## src/rtl/hit_sprite_pkg.sv

```systemverilog
// Shared types and constants for the hit-sprite drawer.
//   hit_state_t : display FSM states (IDLE, ARMED, SHOW)
//   SCREEN_W/H  : visible raster size
//   ROM_AW      : sprite ROM address width
package hit_sprite_pkg;

    typedef enum logic [1:0] {
        IDLE  = 2'd0,
        ARMED = 2'd1,
        SHOW  = 2'd2
    } hit_state_t;

    localparam int SCREEN_W = 640;
    localparam int SCREEN_H = 480;
    localparam int ROM_AW   = 19;

endpackage

```

## src/rtl/hit_sprite_timer.sv

```systemverilog
// Hit-sprite display timer: FSM, pending/displayed position registers and
// frame counter. The displayed position only moves on frame_start, so the
// sprite never tears mid-frame.
// Optional build macro: HIT_SPRITE_BLINK_EN (blink during the final quarter).
// Ports:
//   clk, rst_n         clock, asynchronous active-low reset
//   hit_pulse          1-cycle hit event; hit_x/hit_y sampled with it
//   frame_start        1-cycle pulse at start of vertical blank
//   state              current FSM state (debug + activity decode)
//   disp_x, disp_y     top-left of the sprite currently displayed
//   blank              suppress opaque pixels this cycle (blink phase)
module hit_sprite_timer
    import hit_sprite_pkg::*;
#(
    parameter int DISPLAY_FRAMES = 30
) (
    input  logic       clk,
    input  logic       rst_n,
    input  logic       hit_pulse,
    input  logic [9:0] hit_x,
    input  logic [9:0] hit_y,
    input  logic       frame_start,
    output hit_state_t state,
    output logic [9:0] disp_x,
    output logic [9:0] disp_y,
    output logic       blank
);

    hit_state_t state_n;
    logic [9:0] pend_x, pend_y, pend_x_n, pend_y_n;
    logic [9:0] disp_x_n, disp_y_n;
    logic [7:0] cnt, cnt_n;

    always_ff @(posedge clk or negedge rst_n) begin
        if (!rst_n) begin
            state  <= IDLE;
            pend_x <= '0;
            pend_y <= '0;
            disp_x <= '0;
            disp_y <= '0;
            cnt    <= '0;
        end else begin
            state  <= state_n;
            pend_x <= pend_x_n;
            pend_y <= pend_y_n;
            disp_x <= disp_x_n;
            disp_y <= disp_y_n;
            cnt    <= cnt_n;
        end
    end

    // A hit always takes priority over frame_start in the same cycle: the
    // new position is captured and promotion waits for the next frame.
    always_comb begin
        state_n  = state;
        pend_x_n = pend_x;
        pend_y_n = pend_y;
        disp_x_n = disp_x;
        disp_y_n = disp_y;
        cnt_n    = cnt;
        case (state)
            IDLE: begin
                if (hit_pulse) begin
                    state_n  = ARMED;
                    pend_x_n = hit_x;
                    pend_y_n = hit_y;
                end
            end
            ARMED: begin
                if (hit_pulse) begin
                    pend_x_n = hit_x;
                    pend_y_n = hit_y;
                end else if (frame_start) begin
                    state_n  = SHOW;
                    disp_x_n = pend_x;
                    disp_y_n = pend_y;
                    cnt_n    = 8'(DISPLAY_FRAMES);
                end
            end
            SHOW: begin
                if (hit_pulse) begin
                    state_n  = ARMED;
                    pend_x_n = hit_x;
                    pend_y_n = hit_y;
                end else if (frame_start) begin
                    if (cnt == 8'd1) begin
                        state_n = IDLE;
                        cnt_n   = 8'd0;
                    end else begin
                        cnt_n = cnt - 8'd1;
                    end
                end
            end
            default: state_n = IDLE;
        endcase
    end

`ifdef HIT_SPRITE_BLINK_EN
    assign blank = (state == SHOW) && (cnt <= 8'(DISPLAY_FRAMES / 4)) && cnt[0];
`else
    assign blank = 1'b0;
`endif

endmodule

```

## src/rtl/hit_sprite_drawer.sv

```systemverilog
// Hit-sprite drawer: shows the PerfectHit judgement sprite for a fixed number
// of frames after each hit, turning the raster position into a sprite ROM
// address and aligning the 1-cycle ROM latency (DrawX/DrawY -> pix_* is 2).
// Optional build macro: HIT_SPRITE_BLINK_EN (sprite blinks in its last quarter).
// Ports:
//   Clk, Reset_n         pixel clock, asynchronous active-low reset
//   hit_pulse/hit_x/y    hit event and sprite top-left for it
//   frame_start          start of vertical blank
//   DrawX, DrawY         raster position, valid when pixel_en
//   rom_addr / rom_data  sprite ROM read port (data one cycle after address)
//   pix_index            palette index for the colour mapper
//   pix_valid            pix_index is an opaque sprite pixel
//   active               sprite currently displayed
module hit_sprite_drawer
    import hit_sprite_pkg::*;
#(
    parameter int         SPR_W          = 136,
    parameter int         SPR_H          = 157,
    parameter int         DISPLAY_FRAMES = 30,
    parameter logic [7:0] TRANSP_IDX     = 8'h00
) (
    input  logic              Clk,
    input  logic              Reset_n,
    input  logic              hit_pulse,
    input  logic [9:0]        hit_x,
    input  logic [9:0]        hit_y,
    input  logic              frame_start,
    input  logic [9:0]        DrawX,
    input  logic [9:0]        DrawY,
    input  logic              pixel_en,
    output logic [ROM_AW-1:0] rom_addr,
    input  logic [7:0]        rom_data,
    output logic [7:0]        pix_index,
    output logic              pix_valid,
    output logic              active
);

    localparam logic [10:0]       SPR_W11  = 11'(SPR_W);
    localparam logic [10:0]       SPR_H11  = 11'(SPR_H);
    localparam logic [10:0]       SCR_W11  = 11'(SCREEN_W);
    localparam logic [10:0]       SCR_H11  = 11'(SCREEN_H);
    localparam logic [ROM_AW-1:0] SPR_WA   = ROM_AW'(SPR_W);

    hit_state_t        state;
    logic [9:0]        disp_x, disp_y;
    logic              blank;
    logic [10:0]       dx, dy;
    logic              inbox, inbox_q;
    logic [ROM_AW-1:0] addr_c;

    hit_sprite_timer #(
        .DISPLAY_FRAMES(DISPLAY_FRAMES)
    ) u_timer (
        .clk        (Clk),
        .rst_n      (Reset_n),
        .hit_pulse  (hit_pulse),
        .hit_x      (hit_x),
        .hit_y      (hit_y),
        .frame_start(frame_start),
        .state      (state),
        .disp_x     (disp_x),
        .disp_y     (disp_y),
        .blank      (blank)
    );

    assign active = (state == SHOW);

    // 11-bit offsets; the >= tests keep an underflowed offset out of the box,
    // and the screen bounds keep off-screen pixels from ever being requested.
    assign dx = {1'b0, DrawX} - {1'b0, disp_x};
    assign dy = {1'b0, DrawY} - {1'b0, disp_y};

    assign inbox = pixel_en && active
                && (DrawX >= disp_x) && (DrawY >= disp_y)
                && (dx < SPR_W11) && (dy < SPR_H11)
                && ({1'b0, DrawX} < SCR_W11) && ({1'b0, DrawY} < SCR_H11);

    assign addr_c = ROM_AW'(dy) * SPR_WA + ROM_AW'(dx);

    // Stage 1: ROM address, zero outside the sprite box.
    always_ff @(posedge Clk or negedge Reset_n) begin
        if (!Reset_n) begin
            rom_addr <= '0;
            inbox_q  <= 1'b0;
        end else begin
            rom_addr <= inbox ? addr_c : '0;
            inbox_q  <= inbox;
        end
    end

    // Stage 2: ROM data arrives; transparent index and blink phase are not opaque.
    always_ff @(posedge Clk or negedge Reset_n) begin
        if (!Reset_n) begin
            pix_index <= '0;
            pix_valid <= 1'b0;
        end else begin
            pix_index <= rom_data;
            pix_valid <= inbox_q && (rom_data != TRANSP_IDX) && !blank;
        end
    end

endmodule

```

## config.mk

```make
export PLATFORM = asap7
export DESIGN_NAME = hit_sprite_drawer
export DESIGN_NICKNAME = d
export VERILOG_FILES = /design/src/rtl/hit_sprite_pkg.sv /design/src/rtl/hit_sprite_timer.sv /design/src/rtl/hit_sprite_drawer.sv
export SDC_FILE = /design/constraint.sdc
export NUM_CORES = 1
export LEC_CHECK = 0
export ABC_AREA = 0
export BUFFER_PORTS_ARGS = -buffer_cell BUFx2_ASAP7_75t_R
export CORE_MARGIN = 1
export CORE_UTILIZATION = 50
export CORNER = TC
export DETAILED_ROUTE_END_ITERATION = 10
export PLACE_DENSITY = 0.81
export SYNTH_ARGS = -nofsm -noshare
export SYNTH_HDL_FRONTEND = slang
export SYNTH_SLANG_ARGS = --single-unit
```

## constraint.sdc

```tcl
# times in ps, capacitances in fF
create_clock -name Clk -period 1220 [get_ports Clk]
set_clock_uncertainty 10 [all_clocks]
set_input_delay 122 -clock Clk [delete_from_list [all_inputs] [get_ports Clk]]
set_output_delay 122 -clock Clk [all_outputs]
set_load 2 [all_outputs]
```

; Yosys cells after proc, flatten, opt, wreduce, memory -nomap -nowiden
; Index checks and enable logic that the tools add are counted.
[word_totals]
regBits = 79
latchBits = 0
ram_bits = 0
romBits = 0
inputBits = 53
output_inout_bits = 29
wordCells = 62
memories = 0
[classes]
addsub = 4
multipliers = 1
div = 0
n_lt_le_gt_ge = 6
eq_ne = 10
shift = 0
mux = 14
bitwise = 1
n_reduce_logical = 16
[ops]
columns = cell, count
row1 = $mux 8, 5
row2 = $lt 11x8->1 const B, 2
row3 = $sub 10x10->11, 2
row4 = $ge 10x10->1, 2
row5 = $add 19x11->19, 1
row6 = $mux 19, 1
row7 = $mul 11x5->16 const B, 1
row8 = $pmux 8 s2, 1
row9 = $mux 2, 6
row10 = $lt 10x10->1 const B, 1
row11 = $lt 10x9->1 const B, 1
row12 = $ne 2x2->1 const B, 5
row13 = $reduce_and 5->1, 2
row14 = $eq 8x1->1 const B, 1
row15 = $logic_and 1x1->1, 8
row16 = $reduce_bool 8->1, 1
row17 = $sub 8x1->8 const B, 1
row18 = $pmux 2 s3, 1
row19 = $ne 3x2->1 const B, 1
row20 = $ne 3x3->1 const B, 1
row21 = $reduce_and 3->1, 1
row22 = $reduce_or 3->1, 1
row23 = $eq 2x1->1 const B, 1
row24 = $eq 2x2->1 const B, 1
row25 = 4 further kinds, 4

; Depth between registers and ports, before layout
; Gate-level depths: netlist of the first run.
[logic_depth]
ltp_word = 9
depth_mapped = 17
ltp_nobuf = 16

; Cells and area by module
; From an unflattened synthesis of the first run, not the netlist that was laid out.
[hier_totals]
hier_cells = 588
hier_area_um2 = 79.651
[modules_own_cells]
columns = module, n_inst, cells_each, area_per_inst_um2
row1 = hit_sprite_drawer, 1, 371, 45.562
row2 = hit_sprite_timer, 1, 217, 34.088

; Least setup slack after synthesis of the first run
; OpenSTA, ideal clock, no wires.
[synth_timing]
path_kind = input port to flip-flop
from = input DrawY[3]
to = register rom_addr[14]
arrival_ps = 652.6
t_required_ps = 1191.2
setup_slack_ps = 538.6
cell_stages = 16
n_path_buf = 1
cell_sequence = BUFx4f OA211x2 OR2x2 AO21x1 AO21x1 MAJx2 MAJx2 INVx1 FAx1 OR4x2 AND3x1 OA211x2 OR4x1 XNOR2x2 AND3x1 OA21x2
[synth_between]
elab_chain_len = 7
elab_cells_between_ends = 12
cone_classes = add/sub: 2 / mul: 1 / order compare: 3 / mux: 1 / reduce/logical: 5
[synth_rtl]
columns = item, line
row1 = "start, declared", hit_sprite_drawer.sv:29  ; input logic [9:0] DrawY,
row2 = branches (longest 6 deep; another with $add 19x11->19), --
row3 = $mux 19 (*), hit_sprite_drawer.sv:86  ; rom_addr <= inbox ? addr_c : '0;
row4 = "end signal, assigned", hit_sprite_drawer.sv:86
row5 = "end, declared", hit_sprite_drawer.sv:31  ; output logic [ROM_AW-1:0] rom_addr,
; Mark *: on every way between the ends.
; A chain may end at the register's enable or synchronous reset.

; Final worst setup path of the first run
[layout_timing]
from = register u_timer.disp_y[3]
to = register rom_addr[14]
[layout_between]
elab_chain_len = 7
elab_cells_between_ends = 11
cone_classes = add/sub: 2 / mul: 1 / order compare: 2 / mux: 1 / reduce/logical: 5
[layout_rtl]
columns = item, line
row1 = "start, declared", hit_sprite_timer.sv:25  ; output logic [9:0] disp_y,
row2 = "start signal, assigned", hit_sprite_timer.sv:47  ; disp_y <= disp_y_n;
row3 = branches (longest 6 deep; another with $add 19x11->19), --
row4 = $mux 19 (*), hit_sprite_drawer.sv:86
; Marks and branches as above.

==> results.yml, run 1 <==
sta:
  period_share_pct: 56.9
  max_freq_ghz: 1.44
  worst_pin_slew_ps: 275
  slew_headroom_pct: 14.1
  rsz0062_at_grt: "no"
  setup_tns_ps: 0
  fin_crit_ps: 695
  setup_viol: 0
  drv_slew: 0
  hold_violations: 0
cts:
  root_buffer: "BUFx4"
  post-cts-setup-buffers: 0
  clock_sinks: 75
  cts_hold_buf: 0
  post_cts_resized: 0
  cts_tree: "done"
  cts_max_level: 3
  cts-buffers-inserted: 9
  clock_path_buffers: 2
  clkLatencyLatePin_ps: 66
  clk_pin_slew_ps: 26
global_routing:
  grt_max_degree: 76
  grt_pass1_wl_um: 2290
  grt_pass1_vias: 5152
  grtUsageTotal_pct: 8.20
  gr-total-overflow: 0
die:
  die-area_um2: 214
  rows: 46
  ios: 82
  die_width_um: 14.6
  core-area_um2: 156
  initial_core_util_pct: 51.0
  die_h_um: 14.6
worst_hold_path:
  hold_class: "in -> reg"
  worstHoldStart: "rom_data[4]"
  holdPathEnd: "pix_index[4]"
  min_path_cells: 1
routing:
  wl_per_cell_um: 1.74
  via_per_inst: 6.64
  drt.antenna.violating_nets: 0
  drt_iter0_drc: 114
  drt_drc_violations_left: 0
  drt_first_pass_iters: 4
  wirelength_um: 1390
  num_vias: 5285
setup_path:
  worstPathRequired_ps: 1259
  critPathMaxFanout: 9
  arrival_ps: 734
  r2r_start: "u_timer.disp_y[3]"
  r2r_cells: 15
  crit_type: "reg -> reg"
  end_kind: "flip-flop"
  worstPathCellList: "OA211x2 -> OR2x2 -> AO21x1 -> AO21x1 -> MAJx2 -> MAJx2 -> INVx1 -> FAx1 -> OR4x2 -> AND3x1 -> OA211x2 -> OR4x1 -> XNOR2x2 -> AND3x1 -> OA21x2"
  crit_slowest_cell: "FAx1"
  crit-reg2reg-capture: "rom_addr[14]"
  max_stage_delay_ps: 119
  start_kind: "flip-flop"
  rrSetupSlack_ps: 525
yosys:
  synthCells: 561
  yosysTopAreaCell: "DFFASRHQNx1"
  syn_area_per_cell_um2: 0.142
  ys_seq_area_share_pct: 35.7
  synth_top_area_share_pct: 35.7
  synthFlopType: "DFFASRHQNx1"
  syn_area_um2: 79.7
  synthTopCellsByArea: "DFFASRHQNx1, XNOR2x2, XOR2x2"
  ys_warn_count: 1
  synthArstFlopShare_pct: 100
  ys_types: 48
  synth-seq-cells: 75
finish:
  multiInputGateArea_um2: 46.3
  final_util_pct: 58.1
  drive_gt1_share_pct: 38.8
  final_cell_mix: "BUFx2, DFFASRHQNx1, TIEHIx1"
  area_delta_synth_final_pct: 13.8
  regArea_um2: 28.4
  diodes: 0
  fillers: 810
  final_common_cell: "BUFx2"
  layout.nets: 759
placed_design:
  gp_congestion: 0.569
  dp_hpwl_um: 1140
  port_buffers: 77
outcome:
  status: "finished, final reports clean"
job:
  drv_cap: 0
## cells by family after synthesis
family | Yosys count | share of synthesized area (%)
and+or+nand+nor | 188 | 22.0
AOI/OAI and AO/OA | 125 | 18.6
buffers and inverters | 83 | 6.22
DFF | 75 | 35.7
xor gates and xnor gates | 64 | 12.9
adders and majority gates | 24 | 4.59
other | 2 | 0.110
## per-stage QoR
step	cell area, um2	hold slack [ps]	instances	setup WS (ps)
floorplan	83.1	50.6	638	539
global placement	89.0	52.1	780	500
detailed placement	89.0	52.2	780	486
CTS	90.7	43.0	796	527
global route	90.7	38.2	796	504
finish	90.7	45.2	796	525
## worst max path at each step
stage,from,to,cells past startpoint
floorplan,DrawY[3],rom_addr[14],16
global placement,DrawY[4],rom_addr[14],16
detailed placement,DrawY[4],rom_addr[14],16
CTS,u_timer.disp_y[3],rom_addr[14],15
global route,u_timer.disp_y[3],rom_addr[13],16
finish,u_timer.disp_y[3],rom_addr[14],15
## synthesized netlist by cell type, types with 2 or more instances
library cell  number
XOR2x2            22
XNOR2x2           40
NAND2x1           24
OR5x1              5
AO22x1             6
AOI21x1           18
OAI21x1            8
BUFx2             16
AND2x2            39
AOI22x1            2
DFFASRHQNx1       75
OA211x2           15
AND3x1            37
OA31x2             2
BUFx3              7
FAx1               7
AO21x1            33
OR3x1             15
AOI211x1           3
BUFx4f             3
XNOR2x1            2
AND5x1             2
AO31x2             3
OR4x1              8
OA22x2             5
MAJx2             17
OA21x2            19
INVx1             54
AO32x1             2
AND4x1             7
AO221x1            4
NOR2x1            35
OAI22x1            2
OR2x2              9
NAND3x1            2
## metal layers
layer | GRT usage (%) | wire length [um] | vias up
M1 | - | - | 2091
M2 | 16.1 | 480 | 2872
M3 | 17.4 | 704 | 252
M4 | 2.94 | 116 | 70
M5 | 3.65 | 85 | 0
M6 | 0 | 0 | 0
M7 | 0 | 0 | -
## area by class of cell
class / count / area share, %
multi-input combinational: 401 / 51.0
sequential: 75 / 31.3
timing repair buffer: 78 / 6.28
tie: 79 / 3.81
tap: 92 / 2.96
inverter: 55 / 2.67
clock buffer: 10 / 1.09
clock inverter: 6 / 0.884
## state kept, by name (all words and copies together) (netlist names)
register and count:
rom_addr 15, u_timer.disp_x 10, u_timer.disp_y 10, u_timer.pend_x 10, u_timer.pend_y 10, pix_index 8
u_timer.cnt 8, u_timer.state 2, inbox_q 1, pix_valid 1
## critical path: cells and delay by family (launching register included)
family | cells | cell delay, ps
buffers and inverters | 1 | 13
adders and majority gates | 3 | 175
and+or+nand+nor | 5 | 189
xor gates and xnor gates | 1 | 34
AOI/OAI and AO/OA | 5 | 164
DFF | 1 | 92
Power of run 1 is left out: the tool's default activity adds up to more than one toggle a clock period on the data nets, which glitch-free logic cannot reach.
==> inputs of run 2 (changes only) <==
clock period = 665 ps   (was 1220 ps; I/O delays follow)
==> results.yml, run 2 (synthesized netlist as in run 1, its figures left out) <==
sta:
  period_share_pct: 89.0
  holdWs_ps: 6.89
  rsz0062_at_grt: "no"
  worst_pin_slew_ps: 218
  fin_ws_ps: 73.4
  max_freq_ghz: 1.69
  drv_slew: 0
  hold_violations: 0
  slew_headroom_pct: 32.0
  setup_viol: 0
  fin_crit_ps: 592
  setup_tns_ps: 0
setup_path:
  worstPathRequired_ps: 704
  start_kind: "flip-flop"
  crit-reg2reg-capture: "rom_addr[14]"
  r2r_cells: 16
  arrival_ps: 631
  rrSetupSlack_ps: 73
  critPathMaxFanout: 8
  r2r_start: "u_timer.disp_y[2]"
  crit_path_start: "u_timer.disp_y[2]"
  crit_type: "reg -> reg"
  end_kind: "flip-flop"
routing:
  drt_iter0_drc: 100
  wirelength_m2_um: 469
  num_vias: 5409
  drt_first_pass_iters: 4
  drt.antenna.violating_nets: 0
  m3WireLength_um: 742
  routed-wl-m4_um: 131
  wirelength_um: 1410
  via_per_inst: 6.69
  drt_drc_violations_left: 0
  wl_per_cell_um: 1.75
global_routing:
  grt_max_degree: 49
  grt_pass1_vias: 5198
  grt_pass1_wl_um: 2360
  grtUsageTotal_pct: 8.40
  gr-total-overflow: 0
die:
  die_h_um: 14.6
  core-area_um2: 156
  die_width_um: 14.6
  initial_core_util_pct: 51.0
  ios: 82
  die-area_um2: 214
  rows: 46
placed_design:
  dp_hpwl_um: 1170
  gp_congestion: 0.577
  preCtsSetupSlack_ps: 61.2
  port_buffers: 77
cts:
  clock_sinks: 75
  cts-buffers-inserted: 9
  post-cts-setup-buffers: 0
  cts_tree: "done"
  cts_max_level: 3
  clock_path_buffers: 2
  clk_pin_slew_ps: 26
  clkLatencyLatePin_ps: 65
  root_buffer: "BUFx4"
worst_hold_path:
  holdPathEnd: "pix_index[1]"
  worstHoldStart: "rom_data[1]"
  min_path_cells: 2
  hold_class: "in -> reg"
finish:
  largest_reg_flops: 15
  fillers: 835
  final_common_cell: "BUFx2"
  drive_gt1_share_pct: 39.9
  final_cell_mix: "BUFx2, DFFASRHQNx1, TIEHIx1"
  layout.nets: 772
  diodes: 0
  multiInputGateArea_um2: 46.3
  regArea_um2: 28.4
  max_flop_register: "rom_addr"
  area_delta_synth_final_pct: 14.8
job:
  drv_cap: 0
outcome:
  status: "finished, final reports clean"
[run 2: cell count changes in the layout (fill, tap and decap cells not counted), sizes merged]
cell,previous run,this run
BUF,88,100
INV,60,62
CKINVDC,1,0
[run 2: worst max-delay path by stage]
stage,endpoint
floorplan,rom_addr[14]
global placement,rom_addr[14]
detailed placement,rom_addr[14]
CTS,rom_addr[14]
global route,rom_addr[14]
finish,rom_addr[14]
[run 2: layout make-up]
class | count | area share (%)
multi-input combinational | 401 | 50.5
sequential | 75 | 31.1
timing repair buffer | 91 | 7.34
tie | 79 | 3.78
tap | 92 | 2.93
inverter | 55 | 2.64
clock buffer | 9 | 1.00
clock inverter | 7 | 0.701
[run 2: what timing repair did]
item                                    4_1_cts  5_1_grt
resized for setup                             0        0
hold buffers                                  8        0
hold endpoints to repair                      8        0
endpoints found under the setup margin        0        0
[run 2: worst max-delay path, cell delays in order (launching register included)]
cell	delay [ps]
DFFASRHQNx1	91
NOR2x1	40
AOI21x1	30
AO21x1	24
AO21x1	20
MAJx2	25
MAJx2	23
INVx1	11
FAx1	51
BUFx3	30
OR4x2	46
AND3x1	20
OA211x2	33
OR4x1	38
XNOR2x2	34
AND3x1	26
OA21x2	21
[run 2: metal layers]
metal  global-route usage, %  part of all wire, %  up-vias
M1                         -                    -     2119
M2                      17.0                   33     2936
M3                      17.9                   53      283
M4                      2.94                  9.3       71
M5                      3.16                  5.0        0
M6                         0                    0        0
M7                         0                    0        -
[run 2: through the flow]
stage | utilization (%) | instances | area, um2
finish | 58.6 | 809 | 91.5
global route | 58.6 | 809 | 91.5
CTS | 58.6 | 809 | 91.5
detailed placement | 57.2 | 785 | 89.4
global placement | 57.2 | 785 | 89.4
floorplan | - | 638 | 83.1
Power of run 2 is left out for the same reason.
==> inputs of run 3 (changes only) <==
CORE_MARGIN = 2.5   (was 1)
==> results.yml, run 3 (synthesized netlist as in run 1, its figures left out) <==
sta:
  setup_tns_ps: 0
  slew_headroom_pct: 19.2
  hold_violations: 0
  max_freq_ghz: 1.59
  period_share_pct: 94.5
  setup_viol: 0
  rsz0062_at_grt: "no"
  fin_crit_ps: 628
  worst_pin_slew_ps: 259
  drv_slew: 0
die:
  rows: 46
  ios: 82
  die-area_um2: 311
  core-area_um2: 156
  die_width_um: 17.6
  initial_core_util_pct: 51.0
  die_h_um: 17.6
cts:
  root_buffer: "BUFx4"
  clock_sinks: 75
  clk_pin_slew_ps: 26
  clkLatencyLatePin_ps: 66
  cts_tree: "done"
  clock_path_buffers: 2
  cts_max_level: 3
  cts-buffers-inserted: 9
setup_path:
  r2r_start: "u_timer.disp_y[1]"
  crit-reg2reg-capture: "rom_addr[13]"
  r2r_cells: 12
  end_kind: "flip-flop"
  worstPathRequired_ps: 715
  critPathMaxFanout: 5
  setup.worst_path.end: "rom_addr[13]"
  rrSetupSlack_ps: 37
  arrival_ps: 678
  crit_path_start: "u_timer.disp_y[1]"
  start_kind: "flip-flop"
  crit_type: "reg -> reg"
global_routing:
  gr-total-overflow: 0
  m3_usage_pct: 13.0
  m2_usage_pct: 11.9
  grt_pass1_wl_um: 2530
  grt_pass1_vias: 5106
  grtUsageTotal_pct: 6.21
  top_usage_layer: "M3"
  grt_max_degree: 76
  use_m4_pct: 2.41
finish:
  max_flop_register: "rom_addr"
  drive_gt1_share_pct: 39.7
  final_common_cell: "BUFx2"
  largest_reg_flops: 15
  final_cell_area_um2: 91.5
  stdcell_count: 807
  final_util_pct: 58.6
  diodes: 0
  area_delta_synth_final_pct: 14.8
  layout.nets: 770
  final_cell_mix: "BUFx2, DFFASRHQNx1, TIEHIx1"
routing:
  drt_drc_violations_left: 0
  drt_iter0_drc: 140
  wl_per_cell_um: 1.93
  wirelength_um: 1560
  num_vias: 5438
  via_per_inst: 6.74
  drt_first_pass_iters: 4
  drt.antenna.violating_nets: 0
worst_hold_path:
  min_path_cells: 2
  hold_class: "in -> reg"
placed_design:
  dpl_cell_area_um2: 89.2
  port_buffers: 77
  dp_hpwl_um: 1300
  gp_congestion: 0.575
  dp_cells: 783
outcome:
  status: "finished, final reports clean"
job:
  drv_cap: 0
## run 3: changes by cell type in the layout (fill, tap and decap cells not counted), sizes merged
cell and change:
CKINVDC +1, INV -3
## run 3: metrics by stage
stage / hold WS [ps] / worst slack (ps)
3_5_place_dp: 52.5 / 47.1
2_1_floorplan: 35.3 / 39.1
5_1_grt: 3.28 / 15.1
3_3_place_gp: 51.7 / 56.4
4_1_cts: 6.73 / 41.0
6_report: 8.21 / 36.7
## run 3: per-layer routing
metal	up-vias	routed length (um)
M1	2113	-
M2	2927	501
M3	318	790
M4	75	153
M5	3	115
M6	2	1
M7	-	0
## run 3: worst min-delay path by stage
stage	start	to	slack [ps]
after floorplan	Reset_n	inbox_q	35
after global placement	inbox_q	pix_valid	52
after detailed placement	inbox_q	pix_valid	52
after CTS	hit_y[7]	u_timer.pend_y[7]	7
after global routing	rom_data[4]	pix_index[4]	3
final	rom_data[4]	pix_index[4]	8
## run 3: critical path, stage by stage, from the launching register on
cell and delay [ps]:
DFFASRHQNx1 80, INVx1 31, FAx1 102, INVx1 50, AND4x2 55, NOR2x1 14
AND2x2 24, FAx1 79, XOR2x2 49, OA211x2 41, OA21x2 30, AO21x1 22
OA211x2 34
## run 3: area by class of cell
type / instances / area (um2)
inverter: 55 / 2.42
fill: 809 / 64.7
multi-input combinational: 401 / 46.3
tap: 92 / 2.68
sequential: 75 / 28.4
clock buffer: 11 / 1.06
timing repair buffer: 89 / 6.55
clock inverter: 5 / 0.656
tie: 79 / 3.46
## run 3: repair_timing
action | in CTS | in global routing
setup buffers | 0 | 0
gates resized for setup | 0 | 0
hold buffers | 8 | 0
hold endpoints to repair | 8 | 0
Power of run 3 is left out for the same reason.
